## config.mk

```make
export PLATFORM = ihp-sg13g2
export DESIGN_NAME = vm_gen2
export DESIGN_NICKNAME = d
export VERILOG_FILES = /design/src/rtl/vm_gen2_pkg.sv /design/src/rtl/vm_wdt.sv /design/src/rtl/vm_gen2.sv
export SDC_FILE = /design/constraint.sdc
export NUM_CORES = 1
export LEC_CHECK = 0
export BUFFER_PORTS_ARGS = -buffer_cell sg13g2_buf_2
export CAP_MARGIN = 20
export CELL_PAD_IN_SITES_DETAIL_PLACEMENT = 0
export CELL_PAD_IN_SITES_GLOBAL_PLACEMENT = 2
export CORE_MARGIN = 35
export CORE_UTILIZATION = 46
export DETAILED_ROUTE_END_ITERATION = 8
export GPL_TIMING_DRIVEN = 0
export PLACE_DENSITY = 0.89
export REMOVE_ABC_BUFFERS = 1
export SLEW_MARGIN = 20
export SYNTH_ARGS = -nofsm -noshare
export SYNTH_HDL_FRONTEND = slang
export SYNTH_SLANG_ARGS = --single-unit
export TNS_END_PERCENT = 10
```

## constraint.sdc

```tcl
create_clock -name clk -period 4.8 [get_ports clk]
set_input_delay 0.48 -clock clk [delete_from_list [all_inputs] [get_ports clk]]
set_output_delay 0.48 -clock clk [all_outputs]
set_load 0.01 [all_outputs]
```

## src/rtl/vm_gen2_pkg.sv

```systemverilog
// Shared types and coin helpers for the vm_gen2 vending-machine controller.
package vm_gen2_pkg;

  typedef enum logic [1:0] {
    ST_IDLE         = 2'b00,
    ST_AVAILABLE    = 2'b01,
    ST_OUT_OF_STOCK = 2'b10,
    ST_ERROR        = 2'b11
  } status_e;

  typedef enum logic [1:0] {
    COIN_NONE    = 2'b00,
    COIN_NICKEL  = 2'b01,
    COIN_DIME    = 2'b10,
    COIN_QUARTER = 2'b11
  } coin_e;

  typedef enum logic [2:0] {
    S_IDLE,
    S_CHECK,
    S_COLLECT,
    S_DISPENSE,
    S_CHANGE,
    S_RESTOCK
  } state_e;

  localparam logic [4:0] NICKEL_CENTS  = 5'd5;
  localparam logic [4:0] DIME_CENTS    = 5'd10;
  localparam logic [4:0] QUARTER_CENTS = 5'd25;

  function automatic logic [4:0] coin_value(input coin_e c);
    logic [4:0] v;
    v = '0;
    unique case (c)
      COIN_NICKEL:  v = NICKEL_CENTS;
      COIN_DIME:    v = DIME_CENTS;
      COIN_QUARTER: v = QUARTER_CENTS;
      default:      v = '0;
    endcase
    return v;
  endfunction

endpackage

```

## src/rtl/vm_wdt.sv

```systemverilog
// Collect-phase watchdog: down-counter reloaded to TIMEOUT-1, expired at terminal count 0.
module vm_wdt #(
  parameter int TIMEOUT = 512
) (
  input  logic clk,
  input  logic hrst_n,
  input  logic load,
  input  logic en,
  output logic expired
);

  localparam int TW = (TIMEOUT > 2) ? $clog2(TIMEOUT) : 1;
  localparam logic [TW-1:0] RELOAD = TW'(TIMEOUT - 1);

  logic [TW-1:0] cnt_q;

  always_ff @(posedge clk or negedge hrst_n) begin
    if (!hrst_n) begin
      cnt_q <= RELOAD;
    end else if (load) begin
      cnt_q <= RELOAD;
    end else if (en && (cnt_q != '0)) begin
      cnt_q <= cnt_q - TW'(1);
    end
  end

  assign expired = (cnt_q == '0);

endmodule

```

## src/rtl/vm_gen2.sv

```systemverilog
// Vending-machine controller: stock/cost slots, coin collection, dispense, change and refund.
// Optional per-slot sales log enabled by defining VM_SALES_LOG_EN.
//   state    | meaning
//   IDLE     | waiting for a selection or a restock
//   CHECK    | judge stock and cost of the latched slot
//   COLLECT  | accumulate coins, watchdog running
//   DISPENSE | product pulse, stock decrement, compute change
//   CHANGE   | change pulse, clear amount
//   RESTOCK  | apply supplier updates while valid stays high
module vm_gen2 import vm_gen2_pkg::*; #(
  parameter int NUM_ITEMS = 8,
  parameter int CNT_W     = 4,
  parameter int MAX_COUNT = 15,
  parameter int COST_W    = 8,
  parameter int BAL_W     = 16,
  parameter int TIMEOUT   = 512,
  localparam int ITEM_W   = $clog2(NUM_ITEMS)
) (
  input  logic              clk,
  input  logic              hrst_n,
  input  logic              srst,
  input  logic [1:0]        coins,
  input  logic              sel_valid,
  input  logic [ITEM_W-1:0] sel_item,
  input  logic              cancel,
  input  logic              valid,
  input  logic [ITEM_W-1:0] item,
  input  logic [CNT_W-1:0]  count,
  input  logic [COST_W-1:0] cost,
  output logic [ITEM_W-1:0] product,
  output logic              product_vld,
  output logic [1:0]        status,
  output logic [BAL_W-1:0]  balance,
  output logic              change_vld,
  output logic [7:0]        info
);

  localparam logic [CNT_W:0] MAX_CNT = (CNT_W + 1)'(MAX_COUNT);

  state_e                           state_q, state_d;
  logic [ITEM_W-1:0]                sel_q, sel_d;
  logic [BAL_W-1:0]                 amount_q, amount_d;
  logic [NUM_ITEMS-1:0][CNT_W-1:0]  stock_q, stock_d;
  logic [NUM_ITEMS-1:0][COST_W-1:0] cost_q, cost_d;
  logic [ITEM_W-1:0]                product_q, product_d;
  logic                             product_vld_q, product_vld_d;
  status_e                          status_q, status_d;
  logic [BAL_W-1:0]                 balance_q, balance_d;
  logic                             change_vld_q, change_vld_d;
  logic [7:0]                       info_q, info_d;

  coin_e            coin_in;
  logic [4:0]       coin_cents;
  logic [BAL_W:0]   coin_sum;
  logic [BAL_W-1:0] sel_cost;
  logic [CNT_W:0]   restock_sum;
  logic [7:0]       info_src;
  logic             restock_apply;
  logic             wdt_load, wdt_en, wdt_expired;

  assign coin_in     = coin_e'(coins);
  assign coin_cents  = coin_value(coin_in);
  assign coin_sum    = {1'b0, amount_q} + {{(BAL_W-4){1'b0}}, coin_cents};
  assign sel_cost    = {{(BAL_W-COST_W){1'b0}}, cost_q[sel_q]};
  assign restock_sum = {1'b0, stock_q[item]} + {1'b0, count};

  vm_wdt #(.TIMEOUT(TIMEOUT)) u_wdt (
    .clk     (clk),
    .hrst_n  (hrst_n),
    .load    (wdt_load),
    .en      (wdt_en),
    .expired (wdt_expired)
  );

`ifdef VM_SALES_LOG_EN
  logic [NUM_ITEMS-1:0][7:0] sales_q;

  // Counters survive srst; only the hard reset clears them.
  always_ff @(posedge clk or negedge hrst_n) begin
    if (!hrst_n) begin
      sales_q <= '0;
    end else if (product_vld_q && (sales_q[product_q] != 8'hFF)) begin
      sales_q[product_q] <= sales_q[product_q] + 8'd1;
    end
  end

  assign info_src = sales_q[sel_q];
`else
  assign info_src = {{(8-CNT_W){1'b0}}, stock_q[sel_q]};
`endif

  always_comb begin
    state_d       = state_q;
    sel_d         = sel_q;
    amount_d      = amount_q;
    stock_d       = stock_q;
    cost_d        = cost_q;
    product_d     = product_q;
    product_vld_d = 1'b0;
    status_d      = status_q;
    balance_d     = balance_q;
    change_vld_d  = 1'b0;
    info_d        = info_src;
    restock_apply = 1'b0;
    wdt_load      = 1'b1;
    wdt_en        = 1'b0;

    unique case (state_q)
      S_IDLE: begin
        if (valid) begin
          restock_apply = 1'b1;
          state_d       = S_RESTOCK;
        end else if (sel_valid) begin
          sel_d   = sel_item;
          state_d = S_CHECK;
        end
      end
      S_CHECK: begin
        if (stock_q[sel_q] == '0) begin
          status_d = ST_OUT_OF_STOCK;
          state_d  = S_IDLE;
        end else if (cost_q[sel_q] == '0) begin
          status_d = ST_ERROR;
          state_d  = S_IDLE;
        end else begin
          status_d = ST_AVAILABLE;
          state_d  = S_COLLECT;
        end
      end
      S_COLLECT: begin
        wdt_load = 1'b0;
        wdt_en   = 1'b1;
        if (amount_q >= sel_cost) begin
          product_d     = sel_q;
          product_vld_d = 1'b1;
          state_d       = S_DISPENSE;
        end else begin
          if (coin_in != COIN_NONE) begin
            wdt_load = 1'b1;
            if (coin_sum[BAL_W]) status_d = ST_ERROR;
            else                 amount_d = coin_sum[BAL_W-1:0];
          end
          // A coin arriving with cancel is banked first so it is refunded too.
          if (cancel) begin
            balance_d    = amount_d;
            change_vld_d = 1'b1;
            state_d      = S_CHANGE;
          end else if ((coin_in == COIN_NONE) && wdt_expired) begin
            balance_d    = amount_q;
            change_vld_d = 1'b1;
            status_d     = ST_ERROR;
            state_d      = S_CHANGE;
          end
        end
      end
      S_DISPENSE: begin
        stock_d[sel_q] = stock_q[sel_q] - CNT_W'(1);
        balance_d      = amount_q - sel_cost;
        change_vld_d   = 1'b1;
        state_d        = S_CHANGE;
      end
      S_CHANGE: begin
        amount_d = '0;
        status_d = ST_IDLE;
        state_d  = S_IDLE;
      end
      S_RESTOCK: begin
        if (valid) restock_apply = 1'b1;
        else       state_d       = S_IDLE;
      end
      default: state_d = S_IDLE;
    endcase

    if (restock_apply) begin
      if (restock_sum > MAX_CNT) begin
        status_d = ST_ERROR;
      end else begin
        stock_d[item] = restock_sum[CNT_W-1:0];
        status_d      = ST_IDLE;
      end
      if (cost != '0) cost_d[item] = cost;
    end

    // Soft reset behaves like the hard reset but keeps the slot table.
    if (srst) begin
      state_d       = S_IDLE;
      sel_d         = '0;
      amount_d      = '0;
      stock_d       = stock_q;
      cost_d        = cost_q;
      product_d     = '0;
      product_vld_d = 1'b0;
      status_d      = ST_IDLE;
      balance_d     = '0;
      change_vld_d  = 1'b0;
      info_d        = '0;
      wdt_load      = 1'b1;
      wdt_en        = 1'b0;
    end
  end

  always_ff @(posedge clk or negedge hrst_n) begin
    if (!hrst_n) begin
      state_q       <= S_IDLE;
      sel_q         <= '0;
      amount_q      <= '0;
      stock_q       <= '0;
      cost_q        <= '0;
      product_q     <= '0;
      product_vld_q <= 1'b0;
      status_q      <= ST_IDLE;
      balance_q     <= '0;
      change_vld_q  <= 1'b0;
      info_q        <= '0;
    end else begin
      state_q       <= state_d;
      sel_q         <= sel_d;
      amount_q      <= amount_d;
      stock_q       <= stock_d;
      cost_q        <= cost_d;
      product_q     <= product_d;
      product_vld_q <= product_vld_d;
      status_q      <= status_d;
      balance_q     <= balance_d;
      change_vld_q  <= change_vld_d;
      info_q        <= info_d;
    end
  end

  assign product     = product_q;
  assign product_vld = product_vld_q;
  assign status      = status_q;
  assign balance     = balance_q;
  assign change_vld  = change_vld_q;
  assign info        = info_q;

endmodule

```

Word level (Yosys, flattened, before mapping)
Cells that the tools add are included.
W data, S select, Z words.
{"block": "totals", "register_bits": 158, "inputBits": 26, "out_inout_bits": 31, "word_cells": 157}
{"block": "classes", "n_addsub": 5, "n_lt_le_gt_ge": 6, "n_eq_ne": 15, "muxes": 76, "bitwise": 1, "reduce_logical": 28}
{"cell": "$mux W16", "n": 8}
{"cell": "$mux W32", "n": 3}
{"cell": "$bwmux W32", "n": 2}
{"cell": "$bwmux W64", "n": 1}
{"cell": "$pmux W16 S2", "n": 2}
{"cell": "$mux W3", "n": 14}
{"cell": "$bmux W4 S3", "n": 2}
{"cell": "$bmux W8 S3", "n": 1}
{"cell": "$demux W4 S3", "n": 2}
{"cell": "$demux W8 S3", "n": 1}
{"cell": "$mux W2", "n": 12}
{"cell": "$mux W4", "n": 5}
{"cell": "$mux W9", "n": 2}
{"cell": "$add A16 B5 Y17", "n": 1}
{"cell": "$ge A16 B8 Y1", "n": 1}
{"cell": "$mux W8", "n": 2}
{"cell": "$sub A16 B8 Y16", "n": 1}
{"cell": "$mux W1", "n": 15}
{"cell": "$pmux W3 S5", "n": 1}
{"cell": "$pmux W5 S3", "n": 1}
{"cell": "$ne A4 B4 Y1 const B", "n": 3}
{"cell": "$reduce_and A3 Y1", "n": 4}
{"cell": "$reduce_bool A2 Y1", "n": 6}
{"cell": "$logic_not A9 Y1", "n": 1}
{"cell": "other kinds (28)", "n": 40}

Depth between registers and ports, before layout
Gate-level depths: netlist of run 1.
{"block": "depth", "ltp_word": 11, "mapped_depth": 15, "mapped_depth_nobuf": 9}

Modules after synthesis
Synthesis of run 1 repeated with hierarchy kept, for this count alone.
{"block": "hier_totals", "hier_cells": 1048, "area_unflattened_um2": 17765.8}
{"module": "vm_gen2", "n_inst": 1, "cells_per_inst": 999, "area_each_um2": 16914.9, "seq_area_each_um2": 7103.4}
{"module": "vm_wdt", "n_inst": 1, "cells_per_inst": 49, "area_each_um2": 851.0, "seq_area_each_um2": 440.9}

Least setup slack after synthesis of run 1
OpenSTA, ideal clock, no wires.
{"block": "synth_timing", "path_kind": "input to register", "startpoint": "input item[0]", "endpoint": "register stock_q[21] (netlist name)", "setup_ps": 138, "arrival_ps": 2046, "required_ps": 4662, "slack_ps": 2616, "cell_stages": 13, "n_path_buf": 4, "path_cell_list": "buf_2 mux4_1 mux2_1 buf_2 nor4_1 or4_1 nand4_1 a21oi_2 buf_2 a21oi_1 or2_1 buf_2 a221oi_1"}
{"block": "synth_via", "elab_chain_cells": 7, "elab_cells_between_ends": 12, "cone_classes": "1 x add/sub; 3 x order compare; 7 x mux; 1 x reduce/logical"}
{"item": "from (decl)", "line": "vm_gen2.sv:27", "text": "input logic [ITEM_W-1:0] item,"}
{"item": "branches (longest 5 deep; another with $add A4 B4 Y5)"}
{"item": "$mux W32 (*)", "line": "vm_gen2.sv:175", "text": "if (restock_sum > MAX_CNT) begin"}
{"item": "$mux W32 (*)", "line": "vm_gen2.sv:174", "text": "if (restock_apply) begin"}
{"item": "to (signal assigned)", "line": "vm_gen2.sv:219", "text": "stock_q <= stock_d;"}
{"item": "to (decl)", "line": "vm_gen2.sv:43", "text": "logic [NUM_ITEMS-1:0][CNT_W-1:0] stock_q, stock_d;"}
Mark *: on every way between the ends. The select of a mux whose other input is x is not followed.
A chain may end at the register's enable or synchronous reset.

Worst setup path after layout of run 1
{"block": "layout_timing", "startpoint": "register sel_q[1]", "endpoint": "register balance_q[3], in the netlist balance[3]"}
{"block": "layout_via", "elab_chain_cells": 5, "elab_cells_between_ends": 8, "cone_classes": "1 x add/sub; 1 x order compare; 1 x eq/ne; 4 x mux; 1 x reduce/logical"}
{"item": "from (decl)", "line": "vm_gen2.sv:41", "text": "logic [ITEM_W-1:0] sel_q, sel_d;"}
{"item": "from (signal assigned)", "line": "vm_gen2.sv:217", "text": "sel_q <= sel_d;"}
{"item": "$bmux W8 S3 (*)", "line": "vm_gen2.sv:64", "text": "assign sel_cost = {{(BAL_W-COST_W){1'b0}}, cost_q[sel_q]};"}
{"item": "$mux W8 (not written as such) (*)", "line": "vm_gen2.sv:64"}
{"item": "$sub A16 B8 Y16 / $ge A16 B8 Y1 (equally long branches)", "line": "vm_gen2.sv:158, vm_gen2.sv:133"}
{"item": "$pmux W16 S2 / $ne A3 B3 Y1 (equally long branches)"}
{"item": "$mux W16 / $reduce_and A3 Y1 (equally long branches)"}
{"item": "to (signal assigned)", "line": "vm_gen2.sv:224", "text": "balance_q <= balance_d;"}
{"item": "to (decl)", "line": "vm_gen2.sv:48", "text": "logic [BAL_W-1:0] balance_q, balance_d;"}
Mark *: on every way between the ends. The rest lies on a longest branch, timed or not. The select of a mux whose other input is x is not followed.

==> metrics.txt, run 1 <==
# TYPE chip_impl_metric gauge
chip_impl_info{name="post_synth_main_area_contributors",value="sg13g2_dfrbpq_1 43%, sg13g2_mux2_1 13%, sg13g2_mux4_1 3.9%, sg13g2_o21ai_1 3.7%, sg13g2_nand2_1 3.4%"} 1
chip_impl_metric{name="max_fanout_violation_count",unit=""} 1
chip_impl_metric{name="instances_no_fill",unit=""} 1129
chip_impl_metric{name="grt_first_pass_wirelength",unit="mm"} 58.82
chip_impl_metric{name="layout.cell_area.non_filler",unit="um2"} 19240
chip_impl_metric{name="gp_routability_congestion",unit=""} 0.4987
chip_impl_metric{name="detailedRoute.firstIterationViolations",unit=""} 368
chip_impl_metric{name="input_output_buffers",unit=""} 52
chip_impl_metric{name="postRouteWirelength",unit="mm"} 38.85
chip_impl_metric{name="critPathRequiredTime",unit="ns"} 5.06
chip_impl_info{name="outcome",value="finished, violations left"} 1
chip_impl_metric{name="tapcell.inserted",unit=""} 0
chip_impl_metric{name="clkTransAtPathRegs",unit="ns"} 0.03
chip_impl_metric{name="clock_path_buffers",unit=""} 3
chip_impl_metric{name="synth-warning-count",unit=""} 1
chip_impl_info{name="hold_path_class",value="in2reg"} 1
chip_impl_metric{name="layout.nets",unit=""} 1151
chip_impl_metric{name="timing.final.max_slew_violations",unit=""} 0
chip_impl_info{name="synth_top_area_cell",value="sg13g2_dfrbpq_1"} 1
chip_impl_metric{name="finalCritPeriodShare",unit="%"} 72.55
chip_impl_metric{name="tritoncts.num_buffers",unit=""} 49
chip_impl_metric{name="first_global_vias",unit=""} 8275
chip_impl_metric{name="num_vias",unit=""} 7903
chip_impl_metric{name="report.final.setup_viol",unit=""} 0
chip_impl_metric{name="synth_cell_type_count",unit=""} 43
chip_impl_metric{name="path_max_fanout",unit=""} 8
chip_impl_metric{name="htreeDepth",unit=""} 5
chip_impl_metric{name="dieWidth",unit="um"} 266.2
chip_impl_metric{name="worstMarginPinSlew",unit="ns"} 0.6301
chip_impl_metric{name="avgViaCountPerCell",unit=""} 7.000
chip_impl_metric{name="post-place-cells",unit=""} 1074
chip_impl_metric{name="count_of_endpoints_failing_hold_in_the_final_timing_report",unit=""} 0
chip_impl_metric{name="floorplan.die.height",unit="um"} 266.2
chip_impl_metric{name="floorplan.core_area",unit="um2"} 37750
chip_impl_metric{name="cp_data_arrival_time",unit="ns"} 3.74
chip_impl_metric{name="power.static_leakage",unit="uW"} 1.270
chip_impl_metric{name="wl_per_cell",unit="um"} 34.41
chip_impl_metric{name="mean_instance_size_in_the_synthesized_netlist",unit="um2"} 17.30
chip_impl_metric{name="maxCapViolations",unit=""} 0
chip_impl_metric{name="clock-sinks",unit=""} 154
chip_impl_info{name="start_kind",value="register"} 1
chip_impl_metric{name="drc",unit=""} 0
chip_impl_metric{name="detailed_place_hpwl",unit="mm"} 29.60
chip_impl_metric{name="ant_nets",unit=""} 0
chip_impl_metric{name="clock_latency_on_the_worst_skew_pair",unit="ns"} 0.38
chip_impl_metric{name="cellPowerDensity",unit="nW/um2"} 207.6
chip_impl_metric{name="summed_instance_area_of_the_synthesized_netlist",unit="um2"} 17710
chip_impl_metric{name="setup_tns",unit="ns"} 0
chip_impl_metric{name="yosysSeqAreaShare",unit="%"} 42.60
chip_impl_metric{name="synth_top_area_share",unit="%"} 42.60
chip_impl_metric{name="timing.fmax",unit="MHz"} 287.2
chip_impl_metric{name="max-slew-margin-rel",unit="%"} 74.87
chip_impl_metric{name="initial_utilization",unit="%"} 46.91
chip_impl_metric{name="num_antenna_cells",unit=""} 0
chip_impl_info{name="synthFlopType",value="sg13g2_dfrbpq_1"} 1
chip_impl_info{name="most_frequently_used_cell_type_in_the_post_synthesis_netlist",value="sg13g2_dfrbpq_1"} 1
chip_impl_info{name="synth.top_cells.by_count",value="154 x sg13g2_dfrbpq_1, 131 x sg13g2_mux2_1, 84 x sg13g2_nand2_1, 73 x sg13g2_o21ai_1, 64 x sg13g2_nor2_1"} 1
chip_impl_metric{name="syn-instance-count",unit=""} 1024
chip_impl_metric{name="initial_antenna_violation_count",unit=""} 0
chip_impl_metric{name="grt_max_degree",unit=""} 17
chip_impl_info{name="failed_checks",value="fanout limit"} 1
chip_impl_metric{name="finClkSkew",unit="ns"} 0.01406
chip_impl_metric{name="yosys_reg_bits",unit=""} 154
chip_impl_metric{name="groute.usage.overall",unit="%"} 7.224
chip_impl_metric{name="postCtsResizedCells",unit=""} 0
chip_impl_metric{name="cts_hold_buffers",unit=""} 0
chip_impl_metric{name="detailed_place.area",unit="um2"} 17700
chip_impl_metric{name="peakVddDrop",unit="V"} 0.002985
chip_impl_metric{name="layout_min_cycle_time",unit="ns"} 3.482
chip_impl_metric{name="fp-row-count",unit=""} 51
chip_impl_metric{name="overflow",unit=""} 0
chip_impl_metric{name="io-pin-count",unit=""} 57
chip_impl_info{name="clock-root-buffer",value="sg13g2_buf_8"} 1
chip_impl_info{name="worstSetupEndpointType",value="register"} 1
chip_impl_metric{name="floorplan.die_area",unit="um2"} 70880
chip_impl_info{name="clock_tree_from_tritoncts",value="built"} 1
chip_impl_metric{name="drive_gt1_share",unit="%"} 11.51
chip_impl_info{name="crit_type",value="reg2reg"} 1
chip_impl_metric{name="cts_setup_buffers",unit=""} 0
chip_impl_metric{name="first_pass_iters",unit=""} 5
chip_impl_info{name="grt_setup_unrepaired",value="false"} 1
chip_impl_metric{name="areaGrowthSynthToFinish",unit="%"} 8.615
## per-layer routing
metal,track usage (%),wire length (um)
Metal5,0,0
Metal3,11.70,17440
Metal2,17.67,20390
Metal4,0.1156,1017
## logic make-up (layout without fill, tap and decap cells)
family	count (synthesis)	after routing	synth area share, %
AND/OR/NAND/NOR	377	377	19.20
AO/OA/AOI/OAI	182	182	10.46
flip-flops	154	154	42.60
multiplexers	153	153	17.74
buffers and inverters	132	234	7.919
XOR/XNOR	25	25	2.049
other	1	4	0.04098
## where the power goes
part           total [uW]  internal (uW)  switching, uW
clock network        1440            991            448
logic                 508            246            261
registers            2050           1980           64.3
total                3990           3220            774
## critical path, cell delays in order (launching register included)
cell and delay (ns):
sg13g2_dfrbpq_1 0.17, sg13g2_buf_1 0.15, sg13g2_buf_1 0.25, sg13g2_buf_1 0.33
sg13g2_mux2_1 0.23, sg13g2_mux2_2 0.13, sg13g2_a221oi_1 0.51, sg13g2_nand3b_1 0.27
sg13g2_a221oi_1 0.26, sg13g2_a21oi_2 0.16, sg13g2_nand3_1 0.15, sg13g2_buf_1 0.22
sg13g2_buf_1 0.22, sg13g2_a221oi_1 0.16, sg13g2_a21o_1 0.14
## worst paths after layout
kind,start,end,slack [ns],cells after the start
max in group asynchronous,hrst_n,balance[7]$_DFFE_PN0P_,3.43,6
setup reg to reg,sel_q[1]$_DFFE_PN0P_,balance[3]$_DFFE_PN0P_,1.32,14
hold reg to reg,balance[10]$_DFFE_PN0P_,balance[10]$_DFFE_PN0P_,0.28,2
min in group asynchronous,hrst_n,amount_q[6]$_DFFE_PN0P_,0.70,3
hold / removal,sel_item[2],sel_q[2]$_DFFE_PN0P_,0.28,3
setup / recovery,sel_q[1]$_DFFE_PN0P_,balance[3]$_DFFE_PN0P_,1.32,14
## per-stage QoR
step	hold WS [ns]	setup slack (ns)	total power [uW]	util, %
floorplan	0.2696	2.088	2389	-
global placement	0.2742	0.5886	2540	45.00
detailed placement	0.2786	1.348	2561	46.89
CTS	0.2546	1.332	3999	50.96
global route	0.2493	0.9839	4117	50.96
finish	0.2786	1.318	3994	50.96
## cells in the final DEF (no fill, tap or decap), drive strengths merged
master	n
buf	199
dfrbpq	154
mux2	135
nand2	87
o21ai	73
nor2	66
a21oi	60
nand3	38
and2	37
inv	35
nor3	24
nand2b	24
nor2b	21
mux4	18
a21o	18
xnor2	17
a22oi	16
nand4	16
a221oi	15
nor4	15
or2	13
and3	11
nand3b	9
xor2	8
and4	6
or4	6
or3	4
tielo	4
## registers in the layout, indices dropped and copies added, names as in the netlist
name,flops
status,2
state_q,3
info,4
balance,16
sel_q,3
cost_q,64
change_vld,1
product,3
amount_q,16
u_wdt.cnt_q,9
product_vld,1
stock_q,32
## layout make-up
class / count / area [um2]
tie cells: 4 / 29.03
repair buffers: 150 / 1183
clock buffers: 49 / 1504
inverters: 29 / 186.9
fillers: 2141 / 18520
clock inverters: 6 / 32.66
flip-flops and latches: 154 / 7544
multi-input cells: 737 / 8758
(Power assumes the default switching activity.)
==> run 2, diff against run 1 <==
Settings changed: CORE_UTILIZATION 46 to 43, PLACE_DENSITY 0.89 to 0.84.
Clock period 4.8 ns to 3.45 ns, I/O delays scaled along.
==> metrics.txt, run 2 (synthesis gave the netlist of run 1 again) <==
# TYPE chip_impl_metric gauge
chip_impl_info{name="outcome",value="finished, violations left"} 1
chip_impl_info{name="failed_checks",value="fanout limit"} 1
chip_impl_info{name="timing.critical_path.from",value="sel_q[0]$_DFFE_PN0P_"} 1
chip_impl_metric{name="num_vias",unit=""} 7802
chip_impl_metric{name="layout_min_cycle_time",unit="ns"} 3.051
chip_impl_metric{name="grt_max_degree",unit=""} 17
chip_impl_metric{name="gp_routability_congestion",unit=""} 0.4915
chip_impl_metric{name="clock_path_buffers",unit=""} 3
chip_impl_metric{name="grt_first_pass_wirelength",unit="mm"} 58.64
chip_impl_metric{name="detailed_place_hpwl",unit="mm"} 29.94
chip_impl_metric{name="fp-row-count",unit=""} 52
chip_impl_metric{name="path_max_fanout",unit=""} 8
chip_impl_info{name="clock-root-buffer",value="sg13g2_buf_8"} 1
chip_impl_metric{name="postLayoutCoreUtil",unit="%"} 48.42
chip_impl_metric{name="clock_latency_on_the_worst_skew_pair",unit="ns"} 0.37
chip_impl_metric{name="tritoncts.num_buffers",unit=""} 49
chip_impl_metric{name="postCtsResizedCells",unit=""} 0
chip_impl_metric{name="critPathRequiredTime",unit="ns"} 3.71
chip_impl_metric{name="postRouteWirelength",unit="mm"} 38.99
chip_impl_info{name="start_kind",value="register"} 1
chip_impl_info{name="hold_path_class",value="in2reg"} 1
chip_impl_info{name="clock_tree_from_tritoncts",value="built"} 1
chip_impl_metric{name="areaGrowthSynthToFinish",unit="%"} 8.840
chip_impl_metric{name="input_output_buffers",unit=""} 52
chip_impl_metric{name="detailedRoute.firstIterationViolations",unit=""} 315
chip_impl_metric{name="cellPowerDensity",unit="nW/um2"} 288.7
chip_impl_info{name="layout_top_registers",value="cost_q x64, stock_q x32"} 1
chip_impl_info{name="grt_setup_unrepaired",value="false"} 1
chip_impl_metric{name="report.final.setup_viol",unit=""} 0
chip_impl_metric{name="finClkSkew",unit="ns"} 0.006527
chip_impl_metric{name="avgViaCountPerCell",unit=""} 6.880
chip_impl_metric{name="tapcell.inserted",unit=""} 0
chip_impl_metric{name="num-fill-cells",unit=""} 2314
chip_impl_metric{name="worstMarginPinSlew",unit="ns"} 0.5679
chip_impl_info{name="final_cell_mix",value="154 x sg13g2_dfrbpq_1, 131 x sg13g2_mux2_1, 101 x sg13g2_buf_1"} 1
chip_impl_metric{name="cp_data_arrival_time",unit="ns"} 3.31
chip_impl_metric{name="count_of_endpoints_failing_hold_in_the_final_timing_report",unit=""} 0
chip_impl_info{name="regToRegStartpoint",value="sel_q[0]$_DFFE_PN0P_"} 1
chip_impl_metric{name="ant_nets",unit=""} 0
chip_impl_metric{name="num_antenna_cells",unit=""} 0
chip_impl_metric{name="io-pin-count",unit=""} 57
chip_impl_metric{name="initial_antenna_violation_count",unit=""} 0
chip_impl_metric{name="largest_register_ffs",unit=""} 64
chip_impl_metric{name="floorplan.die.height",unit="um"} 273.0
chip_impl_info{name="crit_type",value="reg2reg"} 1
chip_impl_metric{name="max_fanout_violation_count",unit=""} 1
chip_impl_metric{name="overflow",unit=""} 0
chip_impl_metric{name="max-slew-margin-rel",unit="%"} 77.35
chip_impl_metric{name="maxCapViolations",unit=""} 0
chip_impl_metric{name="power.static_leakage",unit="uW"} 1.395
chip_impl_metric{name="drive_gt1_share",unit="%"} 11.64
chip_impl_metric{name="peakVddDrop",unit="V"} 0.005274
chip_impl_metric{name="first_global_vias",unit=""} 8212
chip_impl_metric{name="floorplan.die_area",unit="um2"} 74500
chip_impl_metric{name="setup_tns",unit="ns"} 0
chip_impl_metric{name="worstRegToRegCells",unit=""} 14
chip_impl_metric{name="floorplan.core_area",unit="um2"} 39820
chip_impl_metric{name="hold_depth",unit=""} 3
chip_impl_metric{name="dieWidth",unit="um"} 273.0
chip_impl_metric{name="clkTransAtPathRegs",unit="ns"} 0.03
chip_impl_metric{name="clock-sinks",unit=""} 154
chip_impl_metric{name="timing.fmax",unit="MHz"} 327.8
chip_impl_metric{name="drc",unit=""} 0
chip_impl_metric{name="htreeDepth",unit=""} 5
chip_impl_metric{name="finalCritPeriodShare",unit="%"} 88.43
chip_impl_metric{name="groute.usage.overall",unit="%"} 6.882
chip_impl_info{name="min_from",value="sel_item[1]"} 1
chip_impl_metric{name="layout.nets",unit=""} 1156
chip_impl_metric{name="timing.final.max_slew_violations",unit=""} 0
chip_impl_metric{name="initial_utilization",unit="%"} 44.49
chip_impl_info{name="worstSetupEndpointType",value="register"} 1
chip_impl_info{name="final_common_cell",value="sg13g2_dfrbpq_1"} 1
chip_impl_metric{name="first_pass_iters",unit=""} 5
chip_impl_metric{name="wl_per_cell",unit="um"} 34.38
chip_impl_info{name="max_flop_register",value="cost_q"} 1
run 2: final timing paths:
check / endpoint / slack (ns)
worst min register to register: balance[2]$_DFFE_PN0P_ / 0.28
worst max-delay path: balance[3]$_DFFE_PN0P_ / 0.40
worst max register to register: balance[3]$_DFFE_PN0P_ / 0.40
min in group asynchronous: u_wdt.cnt_q[3]$_DFFE_PN1P_ / 0.41
worst min-delay path: sel_q[1]$_DFFE_PN0P_ / 0.14
max in group asynchronous: balance[2]$_DFFE_PN0P_ / 2.30
run 2: layer usage:
layer / global-route usage (%) / wire length, um / up-vias
Metal2: 16.64 / 20200 / 3693
Metal4: 0.06904 / 1137 / 0
Metal5: 0 / 0 / -
Metal1: - / - / 3955
Metal3: 11.34 / 17650 / 154
run 2: through the flow:
step	total power (uW)	hold WS [ns]	cells	instance area (um2)	worst slack (ns)
6_report	5565	0.1450	1134	19280	0.3991
5_1_grt	5745	0.1098	1134	19280	0.1149
4_1_cts	5568	0.1121	1128	19230	0.04875
3_5_place_dp	3562	0.2797	1073	17690	0.07764
3_3_place_gp	3537	0.2739	976	16990	-0.7567
2_1_floorplan	3323	0.2696	924	16520	0.7382
run 2: where the power goes:
part | internal, uW | total [uW] | switching [uW]
Clock | 1380 | 2010 | 629
Sequential | 2760 | 2840 | 87.2
Combinational | 351 | 712 | 361
Total | 4490 | 5570 | 1080
run 2: area by class of cell:
type                    count  area (um2)  area share, %
clock buffers              49        1504          7.802
clock inverters             6       32.66         0.1694
inverters                  29       186.9         0.9694
multi-input cells         737        8758          45.43
flip-flops and latches    154        7544          39.13
tie cells                   4       29.03         0.1506
repair buffers            155        1223          6.344
run 2: what timing repair did:
action / in CTS / in global routing
endpoints found under the setup margin: 0 / 18
setup buffers: 0 / 6
hold buffers: 0 / 0
run 2: worst max-delay path, stage by stage (launching register included):
cell and delay [ns]:
sg13g2_dfrbpq_1 0.23, sg13g2_buf_1 0.21, sg13g2_buf_1 0.30, sg13g2_buf_1 0.26, sg13g2_nor2b_1 0.07, sg13g2_a221oi_1 0.26
sg13g2_a21oi_2 0.18, sg13g2_nand3b_1 0.19, sg13g2_a221oi_1 0.23, sg13g2_a21oi_2 0.16, sg13g2_nand3_1 0.14, sg13g2_buf_1 0.20
sg13g2_buf_1 0.22, sg13g2_a221oi_1 0.16, sg13g2_a21o_1 0.14
